File: config.mk
export PLATFORM = asap7
export DESIGN_NAME = serializer_10b
export DESIGN_NICKNAME = d
export VERILOG_FILES = /design/src/rtl/enc8b10b_pkg.sv /design/src/rtl/serializer_10b_rd_tracker.sv /design/src/rtl/serializer_10b.sv
export SDC_FILE = /design/constraint.sdc
export NUM_CORES = 1
export LEC_CHECK = 0
export CAP_MARGIN = 20
export CORE_ASPECT_RATIO = 1.2
export CORE_MARGIN = 1
export CORE_UTILIZATION = 48
export CORNER = TC
export DETAILED_ROUTE_END_ITERATION = 10
export DONT_BUFFER_PORTS = 1
export PLACE_DENSITY = 0.63
export SYNTH_ARGS = -nofsm -noshare
export SYNTH_HDL_FRONTEND = slang
export SYNTH_SLANG_ARGS = --single-unit
File: constraint.sdc
# times in ps, capacitances in fF
create_clock -name clk -period 549 [get_ports clk]
set_input_delay 82.35 -clock clk [delete_from_list [all_inputs] [get_ports clk]]
set_output_delay 82.35 -clock clk [all_outputs]
set_load 3 [all_outputs]
File: src/rtl/enc8b10b_pkg.sv
// ----------------------------------------------------------------------------
// enc8b10b_pkg
// Shared constants and types for the 8b/10b serial datapath.
//   CW_W        : codeword width (10 bits, {a,b,c,d,e,i,f,g,h,j})
//   K28_5_RDN   : K28.5 comma sent while running disparity is negative
//   K28_5_RDP   : K28.5 comma sent while running disparity is positive
//   ser_state_t : serializer FSM states (EMPTY = line parked, SHIFT = sending)
// ----------------------------------------------------------------------------
package enc8b10b_pkg;

    localparam int CW_W = 10;

    localparam logic [CW_W-1:0] K28_5_RDN = 10'b0011111010;
    localparam logic [CW_W-1:0] K28_5_RDP = 10'b1100000101;

    typedef enum logic {
        EMPTY = 1'b0,
        SHIFT = 1'b1
    } ser_state_t;

endpackage

File: src/rtl/serializer_10b_rd_tracker.sv
// ----------------------------------------------------------------------------
// rd_tracker
// Running-disparity bookkeeping for the serializer. On every word load it
// counts the ones in the loaded codeword, updates RD and (optionally) flags
// disparity violations.
//
// Optional feature macro: SER_DISP_CHECK_EN
//   defined   : disp_err is a sticky violation flag, cleared by err_clr
//   undefined : disp_err is tied 0 and err_clr is ignored
//
// Ports:
//   clk       in   clock
//   rst_n     in   asynchronous active-low reset
//   load_en   in   a codeword is being loaded onto the line this edge
//   word      in   [9:0] codeword being loaded
//   err_clr   in   clears disp_err (set on the same edge wins)
//   rd        out  current running disparity (0 = negative, 1 = positive)
//   disp_err  out  sticky disparity violation flag
// ----------------------------------------------------------------------------
module rd_tracker
    import enc8b10b_pkg::*;
#(
    parameter bit RD_INIT = 1'b0
) (
    input  logic            clk,
    input  logic            rst_n,
    input  logic            load_en,
    input  logic [CW_W-1:0] word,
    input  logic            err_clr,
    output logic            rd,
    output logic            disp_err
);

    logic [3:0] ones;
    logic       rd_reg;

    // Population count of the codeword being loaded.
    always_comb begin
        ones = 4'd0;
        for (int i = 0; i < CW_W; i++) begin
            ones = ones + {3'b000, word[i]};
        end
    end

    // Balanced (5 ones) and illegal counts leave RD alone; 6 ones drives it
    // positive, 4 ones drives it negative.
    always_ff @(posedge clk or negedge rst_n) begin
        if (!rst_n) begin
            rd_reg <= RD_INIT;
        end else if (load_en) begin
            if (ones == 4'd6) begin
                rd_reg <= 1'b1;
            end else if (ones == 4'd4) begin
                rd_reg <= 1'b0;
            end
        end
    end

    assign rd = rd_reg;

`ifdef SER_DISP_CHECK_EN
    logic disp_err_reg;
    logic violation;

    // A violation is an unbalanced word pushing RD further the way it already
    // leans, or any ones count that no valid codeword can have.
    always_comb begin
        violation = 1'b0;
        if ((ones == 4'd6) && rd_reg) begin
            violation = 1'b1;
        end else if ((ones == 4'd4) && !rd_reg) begin
            violation = 1'b1;
        end else if ((ones < 4'd4) || (ones > 4'd6)) begin
            violation = 1'b1;
        end
    end

    // Set has priority over clear so a violation on the clearing edge is
    // never lost.
    always_ff @(posedge clk or negedge rst_n) begin
        if (!rst_n) begin
            disp_err_reg <= 1'b0;
        end else if (load_en && violation) begin
            disp_err_reg <= 1'b1;
        end else if (err_clr) begin
            disp_err_reg <= 1'b0;
        end
    end

    assign disp_err = disp_err_reg;
`else
    logic unused_err_clr;

    assign unused_err_clr = err_clr;
    assign disp_err       = 1'b0;
`endif

endmodule

File: src/rtl/serializer_10b.sv
// ----------------------------------------------------------------------------
// serializer_10b
// Takes 10-bit codewords from the 8b/10b encoder over a valid/ready handshake
// into a 1-deep hold register and shifts them out one bit per clock, bit 'a'
// (d_in[9]) first. Words go out back to back with no gap bits. When the hold
// register is empty at a word boundary the line is filled with a K28.5 comma
// of the polarity matching the current running disparity (IDLE_INSERT=1), or
// parked at 0 in the EMPTY state (IDLE_INSERT=0).
//
// Optional feature macro: SER_DISP_CHECK_EN (enables the disparity error
// flag inside rd_tracker; without it disp_err is 0 and err_clr is ignored).
//
// Parameters:
//   IDLE_INSERT  1: send K28.5 when starved, 0: park the line at 0
//   RD_INIT      running disparity after reset (0 = negative, 1 = positive)
//
// Ports:
//   clk          in   clock, one serial bit per rising edge
//   rst_n        in   asynchronous active-low reset
//   d_in         in   [9:0] codeword {a,b,c,d,e,i,f,g,h,j}
//   d_valid      in   d_in is valid
//   d_ready      out  hold register empty (registered)
//   err_clr      in   clears disp_err
//   ser_out      out  serial bit
//   word_start   out  high while ser_out carries bit 'a' of any word
//   idle_active  out  high for all 10 bits of an inserted K28.5
//   rd_out       out  running disparity, updated when a word is loaded
//   disp_err     out  sticky disparity violation flag
// ----------------------------------------------------------------------------
module serializer_10b
    import enc8b10b_pkg::*;
#(
    parameter bit IDLE_INSERT = 1'b1,
    parameter bit RD_INIT     = 1'b0
) (
    input  logic            clk,
    input  logic            rst_n,
    input  logic [CW_W-1:0] d_in,
    input  logic            d_valid,
    output logic            d_ready,
    input  logic            err_clr,
    output logic            ser_out,
    output logic            word_start,
    output logic            idle_active,
    output logic            rd_out,
    output logic            disp_err
);

    ser_state_t      state_reg;
    logic [3:0]      bcnt_reg;
    logic [CW_W-2:0] shift_reg;      // remaining bits b..j of the word on the line
    logic [CW_W-1:0] hold_reg;
    logic            hold_full_reg;
    logic            d_ready_reg;
    logic            ser_out_reg;
    logic            word_start_reg;
    logic            idle_active_reg;

    logic            transfer;
    logic            load_evt;
    logic            load_valid;
    logic [CW_W-1:0] comma_word;
    logic [CW_W-1:0] load_word;
    logic            hold_full_next;
    logic [CW_W-1:0] hold_next;
    logic            rd_cur;

    assign transfer   = d_valid & d_ready_reg;

    // A word boundary: either the line is parked, or the last bit (j) of the
    // current word is on the line.
    assign load_evt   = (state_reg == EMPTY) || (bcnt_reg == 4'd9);

    // The comma polarity follows the disparity before the comma is sent.
    assign comma_word = rd_cur ? K28_5_RDP : K28_5_RDN;
    assign load_word  = hold_full_reg ? hold_reg : comma_word;

    // Something actually goes on the line at this boundary.
    assign load_valid = load_evt && (hold_full_reg || IDLE_INSERT);

    // A new transfer on the same edge as the hold word leaves for the line
    // refills the hold register, so it stays full.
    always_comb begin
        hold_full_next = hold_full_reg;
        hold_next      = hold_reg;
        if (transfer) begin
            hold_full_next = 1'b1;
            hold_next      = d_in;
        end else if (load_evt && hold_full_reg) begin
            hold_full_next = 1'b0;
        end
    end

    always_ff @(posedge clk or negedge rst_n) begin
        if (!rst_n) begin
            state_reg       <= EMPTY;
            bcnt_reg        <= 4'd0;
            shift_reg       <= '0;
            hold_reg        <= '0;
            hold_full_reg   <= 1'b0;
            d_ready_reg     <= 1'b0;
            ser_out_reg     <= 1'b0;
            word_start_reg  <= 1'b0;
            idle_active_reg <= 1'b0;
        end else begin
            hold_reg      <= hold_next;
            hold_full_reg <= hold_full_next;
            d_ready_reg   <= ~hold_full_next;

            if (load_valid) begin
                state_reg       <= SHIFT;
                bcnt_reg        <= 4'd0;
                shift_reg       <= load_word[CW_W-2:0];
                ser_out_reg     <= load_word[CW_W-1];
                word_start_reg  <= 1'b1;
                idle_active_reg <= ~hold_full_reg;
            end else if (load_evt) begin
                // Starved with idle insertion disabled: park the line low.
                state_reg       <= EMPTY;
                bcnt_reg        <= 4'd0;
                shift_reg       <= '0;
                ser_out_reg     <= 1'b0;
                word_start_reg  <= 1'b0;
                idle_active_reg <= 1'b0;
            end else begin
                state_reg      <= SHIFT;
                bcnt_reg       <= bcnt_reg + 4'd1;
                shift_reg      <= {shift_reg[CW_W-3:0], 1'b0};
                ser_out_reg    <= shift_reg[CW_W-2];
                word_start_reg <= 1'b0;
            end
        end
    end

    rd_tracker #(
        .RD_INIT (RD_INIT)
    ) u_rd_tracker (
        .clk      (clk),
        .rst_n    (rst_n),
        .load_en  (load_valid),
        .word     (load_word),
        .err_clr  (err_clr),
        .rd       (rd_cur),
        .disp_err (disp_err)
    );

    assign d_ready     = d_ready_reg;
    assign ser_out     = ser_out_reg;
    assign word_start  = word_start_reg;
    assign idle_active = idle_active_reg;
    assign rd_out      = rd_cur;

endmodule

---- Word level (Yosys, flattened, before mapping) ----
Index checks and enable logic that the tools add are counted.
storage, ports and cells
  register bits ........................... 30
  input port bits ......................... 14
  output and inout bits ................... 6
  logic and storage cells ................. 42
operators by class
  add/sub/neg operators ................... 10
  equal/unequal tests ..................... 3
  muxes and demuxes ....................... 11
  bitwise gates (word level) .............. 4
  reductions and logical operators ........ 4
operators by type and width
  cell                                                 number
  adder 4 x 1 -> 4 bit                                 8
  two-way mux 10 bit                                   2
  two-way mux 9 bit                                    1
  equality test 4 x 3 -> 1 bit, second input constant  2
  two-way mux 1 bit                                    7
  adder 4 x 1 -> 4 bit, second input constant          1
  equality test 4 bit, second input constant           1
  two-way mux 4 bit                                    1
  inverter 1 bit                                       3
  adder 1 x 1 -> 2 bit                                 1
  AND reduction 2 bit                                  1
  nonzero test 2 bit                                   1
  AND 1 bit                                            1
  logical AND 1 bit                                    1
  logical OR 1 bit                                     1

---- Longest topological paths before layout ----
Gate-level depths: netlist of the first run.
  word-level depth ........................ 14
  depth in mapped cells ................... 13
  gate-level depth less buffers ........... 13

---- Cells and area by module ----
A second synthesis of the first run with hierarchy kept.
second synthesis, totals
  cell total of the unflattened synthesis .. 149
  area total of the unflattened synthesis .. 22.526 um2
modules (own cells, without submodules)
  module          instances  cells an instance  area an instance (um2)
  serializer_10b  1          121                19.158
  rd_tracker      1          28                 3.368

---- Worst setup path before layout of the first run ----
Ideal clock, no wire load.
  kind .................................... register -> register
  from .................................... register hold_full_reg
  to ...................................... register u_rd_tracker.rd_reg, in the netlist u_rd_tracker.rd
  library setup time ...................... 19.5 ps
  arrival time ............................ 480.8 ps
  data required time ...................... 529.5 ps
  slack ................................... 48.7 ps
  cell stages (with the launch flop) ...... 14
  path buffers ............................ 0
  period minus slack after synthesis ...... 500.3 ps
  cells stage by stage .................... DFFASRHQNx1 NAND2x1 OA21x2 FAx1 INVx1 FAx1 INVx1 FAx1 FAx1 FAx1 XOR2x2 NAND2x1 OA21x2 NOR2x1
on the way
  longest elaborated chain between the ends .. 13
  elaborated cells on any way between the ends .. 15
  classes of those cells .................. add/sub (9); eq/ne (2); mux (2); reduce/logical (2)
RTL lines
  item                                                    line                                                              text
  from (decl)                                             serializer_10b.sv:53                                              logic hold_full_reg;
  from (signal assigned)                                  serializer_10b.sv:107                                             hold_full_reg <= hold_full_next;
  two-way mux 10 bit *                                    serializer_10b.sv:76                                              assign load_word = hold_full_reg ? hold_reg : comma_word;
  adder 1 x 1 -> 2 bit                                    serializer_10b_rd_tracker.sv:41                                   ones = ones + {3'b000, word[i]};
  adder 4 x 1 -> 4 bit (7 in a row)                       serializer_10b_rd_tracker.sv:41
  adder 4 x 1 -> 4 bit *                                  serializer_10b_rd_tracker.sv:41
  equality test 4 x 3 -> 1 bit, on equally long branches  serializer_10b_rd_tracker.sv:53, serializer_10b_rd_tracker.sv:51
  nonzero test 2 bit (no line)                            --
  AND reduction 2 bit (no line)                           --
  to (signal assigned)                                    serializer_10b_rd_tracker.sv:49                                   rd_reg <= RD_INIT;
  to (signal assigned)                                    serializer_10b_rd_tracker.sv:52                                   rd_reg <= 1'b1;
  to (signal assigned)                                    serializer_10b_rd_tracker.sv:54                                   rd_reg <= 1'b0;
  to (decl)                                               serializer_10b_rd_tracker.sv:35                                   logic rd_reg;
Mark *: on every way between the ends. The rest lies on a longest branch, timed or not.
A chain may end at the register's enable or synchronous reset.

---- Final worst setup path of the first run ----
Same ends and word-level chain as after synthesis.

==> results of run 1 <==
## path summary, 6_finish.rpt
check | from | end | slack (ps) | cells past startpoint
hold reg to reg | shift_reg[4]$_DFF_PN0_ | shift_reg[5]$_DFF_PN0_ | 52 | 1
min in group clk | d_in[5] | hold_reg[5]$_DFFE_PN0P_ | 34 | 1
setup reg to reg | hold_full_reg$_DFF_PN0_ | u_rd_tracker.rd$_DFFE_PN0P_ | 37 | 14
setup / recovery | hold_full_reg$_DFF_PN0_ | u_rd_tracker.rd$_DFFE_PN0P_ | 37 | 14
hold / removal | rst_n | shift_reg[0]$_DFF_PN0_ | 6 | 0
max in group asynchronous | rst_n | shift_reg[4]$_DFF_PN0_ | 526 | 0
## cells in the mapped netlist (2+ instances only)
library cell  number
AND2x2             6
AND3x1             4
AO21x1            18
AOI21x1            3
BUFx2              4
BUFx6f             2
DFFASRHQNx1       30
FAx1               6
INVx1             22
INVx2              2
NAND2x1           10
NOR2x1             9
OA21x2            10
OAI21x1            5
OR3x1              3
XOR2x2             2
## critical path: cells and delay by family (launching register included)
kind                       cells  cell delay (ps)
DFF                            1               71
xor gates and xnor gates       1               42
adders and majority gates      5              215
AOI/OAI and AO/OA              1               24
buffers and inverters          4              100
and+or+nand+nor                3               44
## area by class of cell
cell class | instances | area share (%)
Multi-Input combinational cell | 83 | 35.6
Inverter | 24 | 4.33
Tap cell | 54 | 6.32
Clock buffer | 6 | 2.17
Sequential cell | 30 | 45.6
Tie cell | 32 | 5.62
Timing Repair Buffer | 1 | 0.351
## power breakdown
part	internal, uW	switching [uW]	total (uW)
clock	15.4	19.4	34.8
sequential	72.5	9.26	81.8
combinational	61.5	73.4	135
## cell usage in the layout, fill, tap and decap left out, drive strengths merged
master,n
OAI21,5
XOR2,2
XNOR2,1
OR2,1
AND3,4
AND2,7
OA21,10
INV,24
OA211,1
AOI21,3
TIEHI,31
NAND2,10
AO21,18
AND4,1
AOI211,1
NOR2,10
DFFASRHQN,30
FA,6
TIELO,1
BUF,7
OR3,3
## logic make-up after synthesis
group	count (synthesis)	share of synthesized area (%)
and+or+nand+nor	36	15.0
buffers and inverters	30	7.58
xor gates and xnor gates	3	2.19
DFF	30	51.9
adders and majority gates	6	5.59
AOI/OAI and AO/OA	38	17.4
other	2	0.399
## what timing repair did
item                                    CTS  global route
endpoints found under the setup margin    0             1
setup buffers                             0             0
gates resized for setup                   0             1
## metrics by stage
step / instances / power [uW] / hold slack, ps / setup WS (ps)
finish: 230 / 251 / 6.21 / 36.9
global route: 230 / 262 / 1.03 / 11.0
CTS: 230 / 253 / 5.03 / 17.6
detailed placement: 224 / 219 / 53.4 / 19.0
global placement: 224 / 216 / 53.0 / 26.5
floorplan: 175 / 210 / 51.9 / 48.7
## metal layers
metal | vias to the layer above | GRT usage (%) | part of all wire [%]
M1 | 469 | - | -
M4 | 13 | 3.07 | 7.1
M5 | 0 | 2.49 | 3.7
M2 | 694 | 10.8 | 34
M3 | 47 | 12.4 | 55
M6 | 0 | 0 | 0
M7 | - | 0 | 0
==> flow_metrics.tcl, run 1 <==
set metrics [dict create \
    syn_area_um2 21.9 \
    drive_above_1_share_pct 18.8 \
    multi_input_area_um2 8.86 \
    synth-seq-cells 30 \
    fillers 248 \
    setup_violations 0 \
    synth_cells 145 \
    m3_length_um 178 \
    fin_nets 197 \
    cts_sinks 30 \
    finClkSkew_ps 3.76 \
    ant_nets 0 \
    port_buffers 0 \
    first_iter_violations 42 \
    cts_tree "built" \
    cp_common_cell "FAx1" \
    drt_pass1_iterations 2 \
    post-route-min-period_ps 512 \
    wl_m4_um 23 \
    grt_max_degree 31 \
    fp.coreArea_um2 44.5 \
    overflow 0 \
    relSlewSlack_pct 58.0 \
    hold_violations 0 \
    fin_crit_sh_pct 93.3 \
    cts_root_buffer "BUFx2" \
    synth_area_leader_cell "DFFASRHQNx1" \
    max_stage_delay_ps 71 \
    postSynth.asyncResetShare_pct 100 \
    final.setup.tns_ps 0 \
    grt_pass1_wl_um 556 \
    seq_area_frac_synth_pct 51.9 \
    critical_path_class "flop to flop" \
    die_x_um 8.17 \
    grt_pass1_vias 1216 \
    netlist.area_leader.share_pct 51.9 \
    clk_latency_ps 48 \
    num_rows 27 \
    cp_max_fo 12 \
    leakage_uw 0.0131 \
    placed_area_um2 24.3 \
    clk_pin_slew_ps 26 \
    fp.dieH_um 9.40 \
    vias 1223 \
    cts_buffers 5 \
    cp-end-kind "flop" \
    area_growth_pct 13.6 \
    wl_per_cell_um 1.41 \
    path_cells "BUFx3 > INVx1 > NAND2x1 > FAx1 > INVx1 > FAx1 > INVx1 > FAx1 > FAx1 > FAx1 > XOR2x2 > NAND2x1 > OA21x2 > NOR2x1" \
    htreeDepth 2 \
    fmax_mhz 1950 \
    largest_reg_flops 10 \
    ys.flop_type "DFFASRHQNx1" \
    synth.distinct_cells 25 \
    netlist_top_cells_area "DFFASRHQNx1 (52%), AO21x1 (7.2%), FAx1 (5.6%)" \
    max-cap-violations 0 \
    place.gp.congestion 0.489 \
    cp_slowest_cell "DFFASRHQNx1" \
    grt_setup_unrepaired "false" \
    design_area_um2 24.9 \
    critPathRequiredTime_ps 583 \
    arrival_ps 546 \
    diodes 0 \
    power_density_nw_per_um2 10100 \
    startpoint_type "flop" \
    postSynthAreaPerCell_um2 0.151 \
    outcome "finished clean" \
    cts_max_path_buffers 2 \
    via_per_inst 5.32 \
    die-area_um2 76.8 \
    start_util_pct 49.3 \
    routed_wl_um 324 \
    wl_m2_um 110 \
    utilization_pct 56.0 \
    dp_hpwl_um 254 \
    final_max_slew_viol_count 0 \
    irDropWorstVdd_mv 2.39 \
    drc_errors 0 \
    cts-hold-fix-buffers 0 \
    gr-usage-all-layers_pct 5.86 \
    hold_class "input pin to async pin" \
    seqCellArea_um2 11.4 \
    ios 20 \
    ys_warn_count 1 \
    worstMarginPinSlew_ps 135 \
]
Note: power is estimated with default switching activity, not from simulation.
==> run 2: changes to the inputs <==
--- a/config.mk
+++ b/config.mk
@@ -10,6 +10,7 @@
 export CORE_MARGIN = 1
 export CORE_UTILIZATION = 48
 export CORNER = TC
+export CTS_BUF_LIST = BUFx4_ASAP7_75t_R BUFx8_ASAP7_75t_R
 export DETAILED_ROUTE_END_ITERATION = 10
 export DONT_BUFFER_PORTS = 1
 export PLACE_DENSITY = 0.63
==> run 2 against run 1 <==
  * Hold slack worse by 3.4 ps
  * Clock-buffer cell count stayed put
  * Die area unchanged
  * Largest cell class unchanged
  * Sequential share of layout area fell by 0.27 points
  * Register-to-register slack about the same
  * Wire length decreased by 0.31%
  * Critical path type unchanged
  * Non-clock buffer count unchanged
  * Clock skew fell by 0.62 ps
  * Fmax hardly changed
  * Sequential cell count is the same
  * Highest routed layer unchanged
  * Design area rose by 0.59%
==> flow_metrics.tcl, run 2 (synthesized netlist as in run 1, its figures left out) <==
set metrics [dict create \
    cts_sinks 30 \
    power_density_nw_per_um2 10300 \
    worst_slack_ps 36.7 \
    seqCellArea_um2 11.4 \
    rrSetupSlack_ps 37 \
    drt_pass1_iterations 2 \
    dp_hpwl_um 254 \
    final.setup.tns_ps 0 \
    regToRegEndpoint "u_rd_tracker.rd$_DFFE_PN0P_" \
    first_iter_violations 36 \
    worstMarginPinSlew_ps 133 \
    die-area_um2 76.8 \
    rr_startpoint "hold_full_reg$_DFF_PN0_" \
    multi_input_area_um2 8.86 \
    cts_root_buffer "BUFx4" \
    cp_common_cell "FAx1" \
    htreeDepth 2 \
    final_max_slew_viol_count 0 \
    grt_pass1_wl_um 550 \
    final_cell_mix "TIEHIx1 (31), DFFASRHQNx1 (30), INVx1 (22)" \
    ant_nets 0 \
    cp-end-kind "flop" \
    hold_violations 0 \
    wl_per_cell_um 1.40 \
    largest_reg_flops 10 \
    fin_crit_sh_pct 93.3 \
    grt_setup_unrepaired "false" \
    max-cap-violations 0 \
    gr-usage-all-layers_pct 5.73 \
    port_buffers 0 \
    irDropWorstVdd_mv 2.63 \
    fin_nets 197 \
    fillers 244 \
    place.gp.congestion 0.489 \
    routed_wl_um 323 \
    critical_path_class "flop to flop" \
    drc_errors 0 \
    finClkSkew_ps 3.14 \
    critPathRequiredTime_ps 585 \
    fmax_mhz 1950 \
    startpoint_type "flop" \
    cts_setup_buffers 0 \
    setup_violations 0 \
    post-route-min-period_ps 512 \
    path_cells "BUFx3 > INVx1 > NAND2x1 > FAx1 > INVx1 > FAx1 > INVx1 > FAx1 > FAx1 > FAx1 > XOR2x2 > NAND2x1 > OA21x2 > NOR2x1" \
    vias 1245 \
    cp_slowest_cell "DFFASRHQNx1" \
    post-place-ws_ps 19.0 \
    ios 20 \
    fp.dieH_um 9.40 \
    drive_above_1_share_pct 18.8 \
    hold_class "input pin to async pin" \
    r2r_cells 14 \
    arrival_ps 548 \
    finalPower_uw 259 \
    cts_resized 0 \
    leakage_uw 0.0134 \
    crit_family "adder cells" \
    cts_max_path_buffers 2 \
    clk_latency_ps 53 \
    grt_pass1_vias 1222 \
    relSlewSlack_pct 58.3 \
    die_x_um 8.17 \
    via_per_inst 5.41 \
    cts_buffers 5 \
    diodes 0 \
    cp.buffers_inverters 4 \
    fp.coreArea_um2 44.5 \
    outcome "finished clean" \
    num_rows 27 \
    overflow 0 \
    grt_max_degree 31 \
    clk_pin_slew_ps 19 \
    max_stage_delay_ps 69 \
    cts_tree "built" \
    final_common_cell "TIEHIx1" \
    start_util_pct 49.3 \
    area_growth_pct 14.3 \
    cp_max_fo 12 \
    cts-hold-fix-buffers 0 \
]
-- run 2: worst register-to-register path: stages, from the launching register on --
cell and delay [ps]:
DFFASRHQNx1 69, BUFx3 37, INVx1 24, NAND2x1 25, FAx1 43, INVx1 19, FAx1 42, INVx1 21
FAx1 60, FAx1 43, FAx1 28, XOR2x2 42, NAND2x1 9, OA21x2 24, NOR2x1 11
-- run 2: worst max path at each step --
stage	startpoint	to	slack, ps	depth (start not counted)
finish	hold_full_reg$_DFF_PN0_	u_rd_tracker.rd$_DFFE_PN0P_	37	14
global route	hold_full_reg$_DFF_PN0_	u_rd_tracker.rd$_DFFE_PN0P_	12	14
CTS	u_rd_tracker.rd$_DFFE_PN0P_	u_rd_tracker.rd$_DFFE_PN0P_	19	13
detailed placement	u_rd_tracker.rd$_DFFE_PN0P_	u_rd_tracker.rd$_DFFE_PN0P_	19	13
global placement	u_rd_tracker.rd$_DFFE_PN0P_	u_rd_tracker.rd$_DFFE_PN0P_	27	13
floorplan	hold_full_reg$_DFF_PN0_	u_rd_tracker.rd$_DFFE_PN0P_	49	13
-- run 2: cell type report --
class | instances | share of cell area, %
sequential | 30 | 45.4
multi-input combinational | 83 | 35.4
tap | 54 | 6.28
tie | 32 | 5.58
inverter | 24 | 4.30
clock buffer | 6 | 2.73
timing repair buffer | 1 | 0.349
-- run 2: metal layers --
layer | track usage [%] | vias to the layer above | part of all wire (%) | wire, um
M7 | 0 | - | 0 | 0
M6 | 0 | 0 | 0 | 0
M5 | 2.32 | 0 | 3.4 | 11
M4 | 2.75 | 13 | 7.4 | 24
M3 | 12.5 | 49 | 54 | 176
M2 | 10.5 | 714 | 34 | 111
M1 | - | 469 | - | -
-- run 2: power by group --
| group | switching (uW) | leakage, uW | internal, uW | total [uW] |
|---|---|---|---|---|
| sequential | 9.26 | 0.00521 | 72.8 | 82.1 |
| combinational | 73.5 | 0.00734 | 61.5 | 135 |
| clock | 19.4 | 0.000836 | 22.5 | 41.9 |
| total | 102 | 0.0134 | 157 | 259 |
-- run 2: per-stage QoR --
stage	utilization, %	hold WS (ps)	cells	instance area, um2
floorplan	-	51.9	175	23.2
global placement	54.7	53.0	224	24.3
detailed placement	54.7	53.4	224	24.3
CTS	56.2	3.38	230	25.0
global route	56.3	1.56	230	25.1
finish	56.3	2.85	230	25.1
==> run 3: changes to the inputs <==
--- a/config.mk
+++ b/config.mk
@@ -7,13 +7,13 @@
 export LEC_CHECK = 0
 export CAP_MARGIN = 20
 export CORE_ASPECT_RATIO = 1.2
-export CORE_MARGIN = 1
 export CORE_UTILIZATION = 48
 export CORNER = TC
 export CTS_BUF_LIST = BUFx4_ASAP7_75t_R BUFx8_ASAP7_75t_R
 export DETAILED_ROUTE_END_ITERATION = 10
 export DONT_BUFFER_PORTS = 1
 export PLACE_DENSITY = 0.63
+export SETUP_SLACK_MARGIN = 40.0
 export SYNTH_ARGS = -nofsm -noshare
 export SYNTH_HDL_FRONTEND = slang
 export SYNTH_SLANG_ARGS = --single-unit
==> run 3 against run 2 <==
  * Combinational power up 5%
  * Critical path depth down 1
  * Non-clock buffer count up 7
  * Sequential cell count unchanged
  * Sequential power about the same
  * Worst setup slack better by 6.3 ps
  * Global-route usage about the same
  * Critical endpoint unchanged
==> flow_metrics.tcl, run 3 (synthesized netlist as in run 1, its figures left out) <==
set metrics [dict create \
    grt_use_m2_pct 10.3 \
    grt_setup_unrepaired "true" \
    cts-hold-fix-buffers 0 \
    fmax_mhz 1980 \
    port_buffers 0 \
    cts_max_path_buffers 2 \
    clk_latency_ps 53 \
    final_common_cell "TIEHIx1" \
    largest_reg_flops 10 \
    htreeDepth 2 \
    gr-max-usage-layer "M3" \
    overflow 0 \
    die-area_um2 76.8 \
    setup_violations 0 \
    final_max_slew_viol_count 0 \
    dp_hpwl_um 254 \
    power_density_nw_per_um2 10300 \
    via_per_inst 5.34 \
    fin_crit_sh_pct 92.2 \
    gr-usage-all-layers_pct 5.71 \
    final.setup.tns_ps 0 \
    grt_pass1_vias 1229 \
    cp_max_fo 6 \
    fp.coreArea_um2 44.5 \
    hold_violations 0 \
    post-route-min-period_ps 506 \
    irDropWorstVdd_mv 2.69 \
    area_growth_pct 17.4 \
    cts_sinks 30 \
    vias 1266 \
    grtUsagem4_pct 2.75 \
    cts_tree "built" \
    fin_nets 204 \
    drt_pass1_iterations 2 \
    cp_common_cell "FAx1" \
    grt_max_degree 31 \
    arrival_ps 542 \
    cp_slowest_cell "DFFASRHQNx1" \
    max-cap-violations 0 \
    ant_nets 0 \
    routed_wl_um 331 \
    hold_class "input pin to async pin" \
    path_cells "NAND2x2 > OA21x2 > FAx1 > INVx1 > FAx1 > INVx1 > FAx1 > FAx1 > FAx1 > XOR2x2 > NAND2x1 > OA21x2 > NOR2x1" \
    worstMarginPinSlew_ps 133 \
    fillers 240 \
    critPathRequiredTime_ps 585 \
    start_util_pct 49.3 \
    critical_path_class "flop to flop" \
    drive_above_1_share_pct 22.4 \
    die_x_um 8.17 \
    finClkSkew_ps 3.16 \
    relSlewSlack_pct 58.4 \
    diodes 0 \
    cp-end-kind "flop" \
    ios 20 \
    cts_root_buffer "BUFx4" \
    drc_errors 0 \
    wl_per_cell_um 1.40 \
    cts_buffers 5 \
    outcome "finished clean" \
    startpoint_type "flop" \
    clk_pin_slew_ps 19 \
    leakage_uw 0.0143 \
    place.gp.congestion 0.489 \
    grt_pass1_wl_um 548 \
    final_cell_mix "TIEHIx1 (31), DFFASRHQNx1 (30), INVx1 (21)" \
    max_stage_delay_ps 73 \
    hold_ws_ps 2.91 \
    grt_util_m3_pct 12.6 \
    fp.dieH_um 9.40 \
    first_iter_violations 21 \
    num_rows 27 \
]
-- run 3: stage by stage --
stage          util (%)  power, uW  instances  area (um2)  worst slack [ps]
3_3_place_gp       54.7        216        224        24.3              26.5
5_1_grt            57.8        275        237        25.7              22.0
3_5_place_dp       54.7        219        224        24.3              19.0
2_1_floorplan         -        210        175        23.2              48.7
6_report           57.8        265        237        25.7              43.1
4_1_cts            56.5        261        230        25.1              43.5
-- run 3: what timing repair did --
action | in CTS | in global routing
setup buffers | 0 | 7
setup endpoints to repair | 1 | 1
gates resized for setup | 2 | 1
pin swaps | 2 | 8
-- run 3: cell type report --
| cell class | instances | area (um2) | area share, % |
|---|---|---|---|
| tap | 54 | 1.57 | 6.12 |
| sequential | 30 | 11.4 | 44.2 |
| clock buffer | 6 | 0.685 | 2.66 |
| inverter | 24 | 1.09 | 4.25 |
| tie | 32 | 1.40 | 5.44 |
| timing repair buffer | 8 | 0.744 | 2.89 |
| multi-input combinational | 83 | 8.86 | 34.4 |
-- run 3: power by group --
group / total (uW) / internal, uW / switching [uW]
sequential: 81.9 / 72.8 / 9.14
clock: 41.6 / 22.5 / 19.1
combinational: 142 / 65.6 / 76.0
-- run 3: per-layer routing --
layer	part of all wire, %	wire (um)
M5	3.3	11
M6	0	0
M2	34	114
M7	0	0
M3	55	182
M4	6.6	22
-- run 3: worst paths after layout --
| path | slack (ps) | to | startpoint | cells after the start |
|---|---|---|---|---|
| max in group asynchronous | 529 | u_rd_tracker.rd$_DFFE_PN0P_ | rst_n | 0 |
| worst min-delay path | 3 | shift_reg[8]$_DFF_PN0_ | rst_n | 0 |
| worst max-delay path | 43 | u_rd_tracker.rd$_DFFE_PN0P_ | hold_full_reg$_DFF_PN0_ | 13 |
| worst max register to register | 43 | u_rd_tracker.rd$_DFFE_PN0P_ | hold_full_reg$_DFF_PN0_ | 13 |
| min in group clk | 33 | hold_reg[6]$_DFFE_PN0P_ | d_in[6] | 1 |
| worst min register to register | 53 | shift_reg[5]$_DFF_PN0_ | shift_reg[4]$_DFF_PN0_ | 1 |
-- run 3: critical path, delay by kind of cell (launching register included) --
kind	cells	cell delay (ps)
buffers and inverters	2	40
xor gates and xnor gates	1	42
DFF	1	73
adders and majority gates	5	227
and+or+nand+nor	3	51
AOI/OAI and AO/OA	2	56
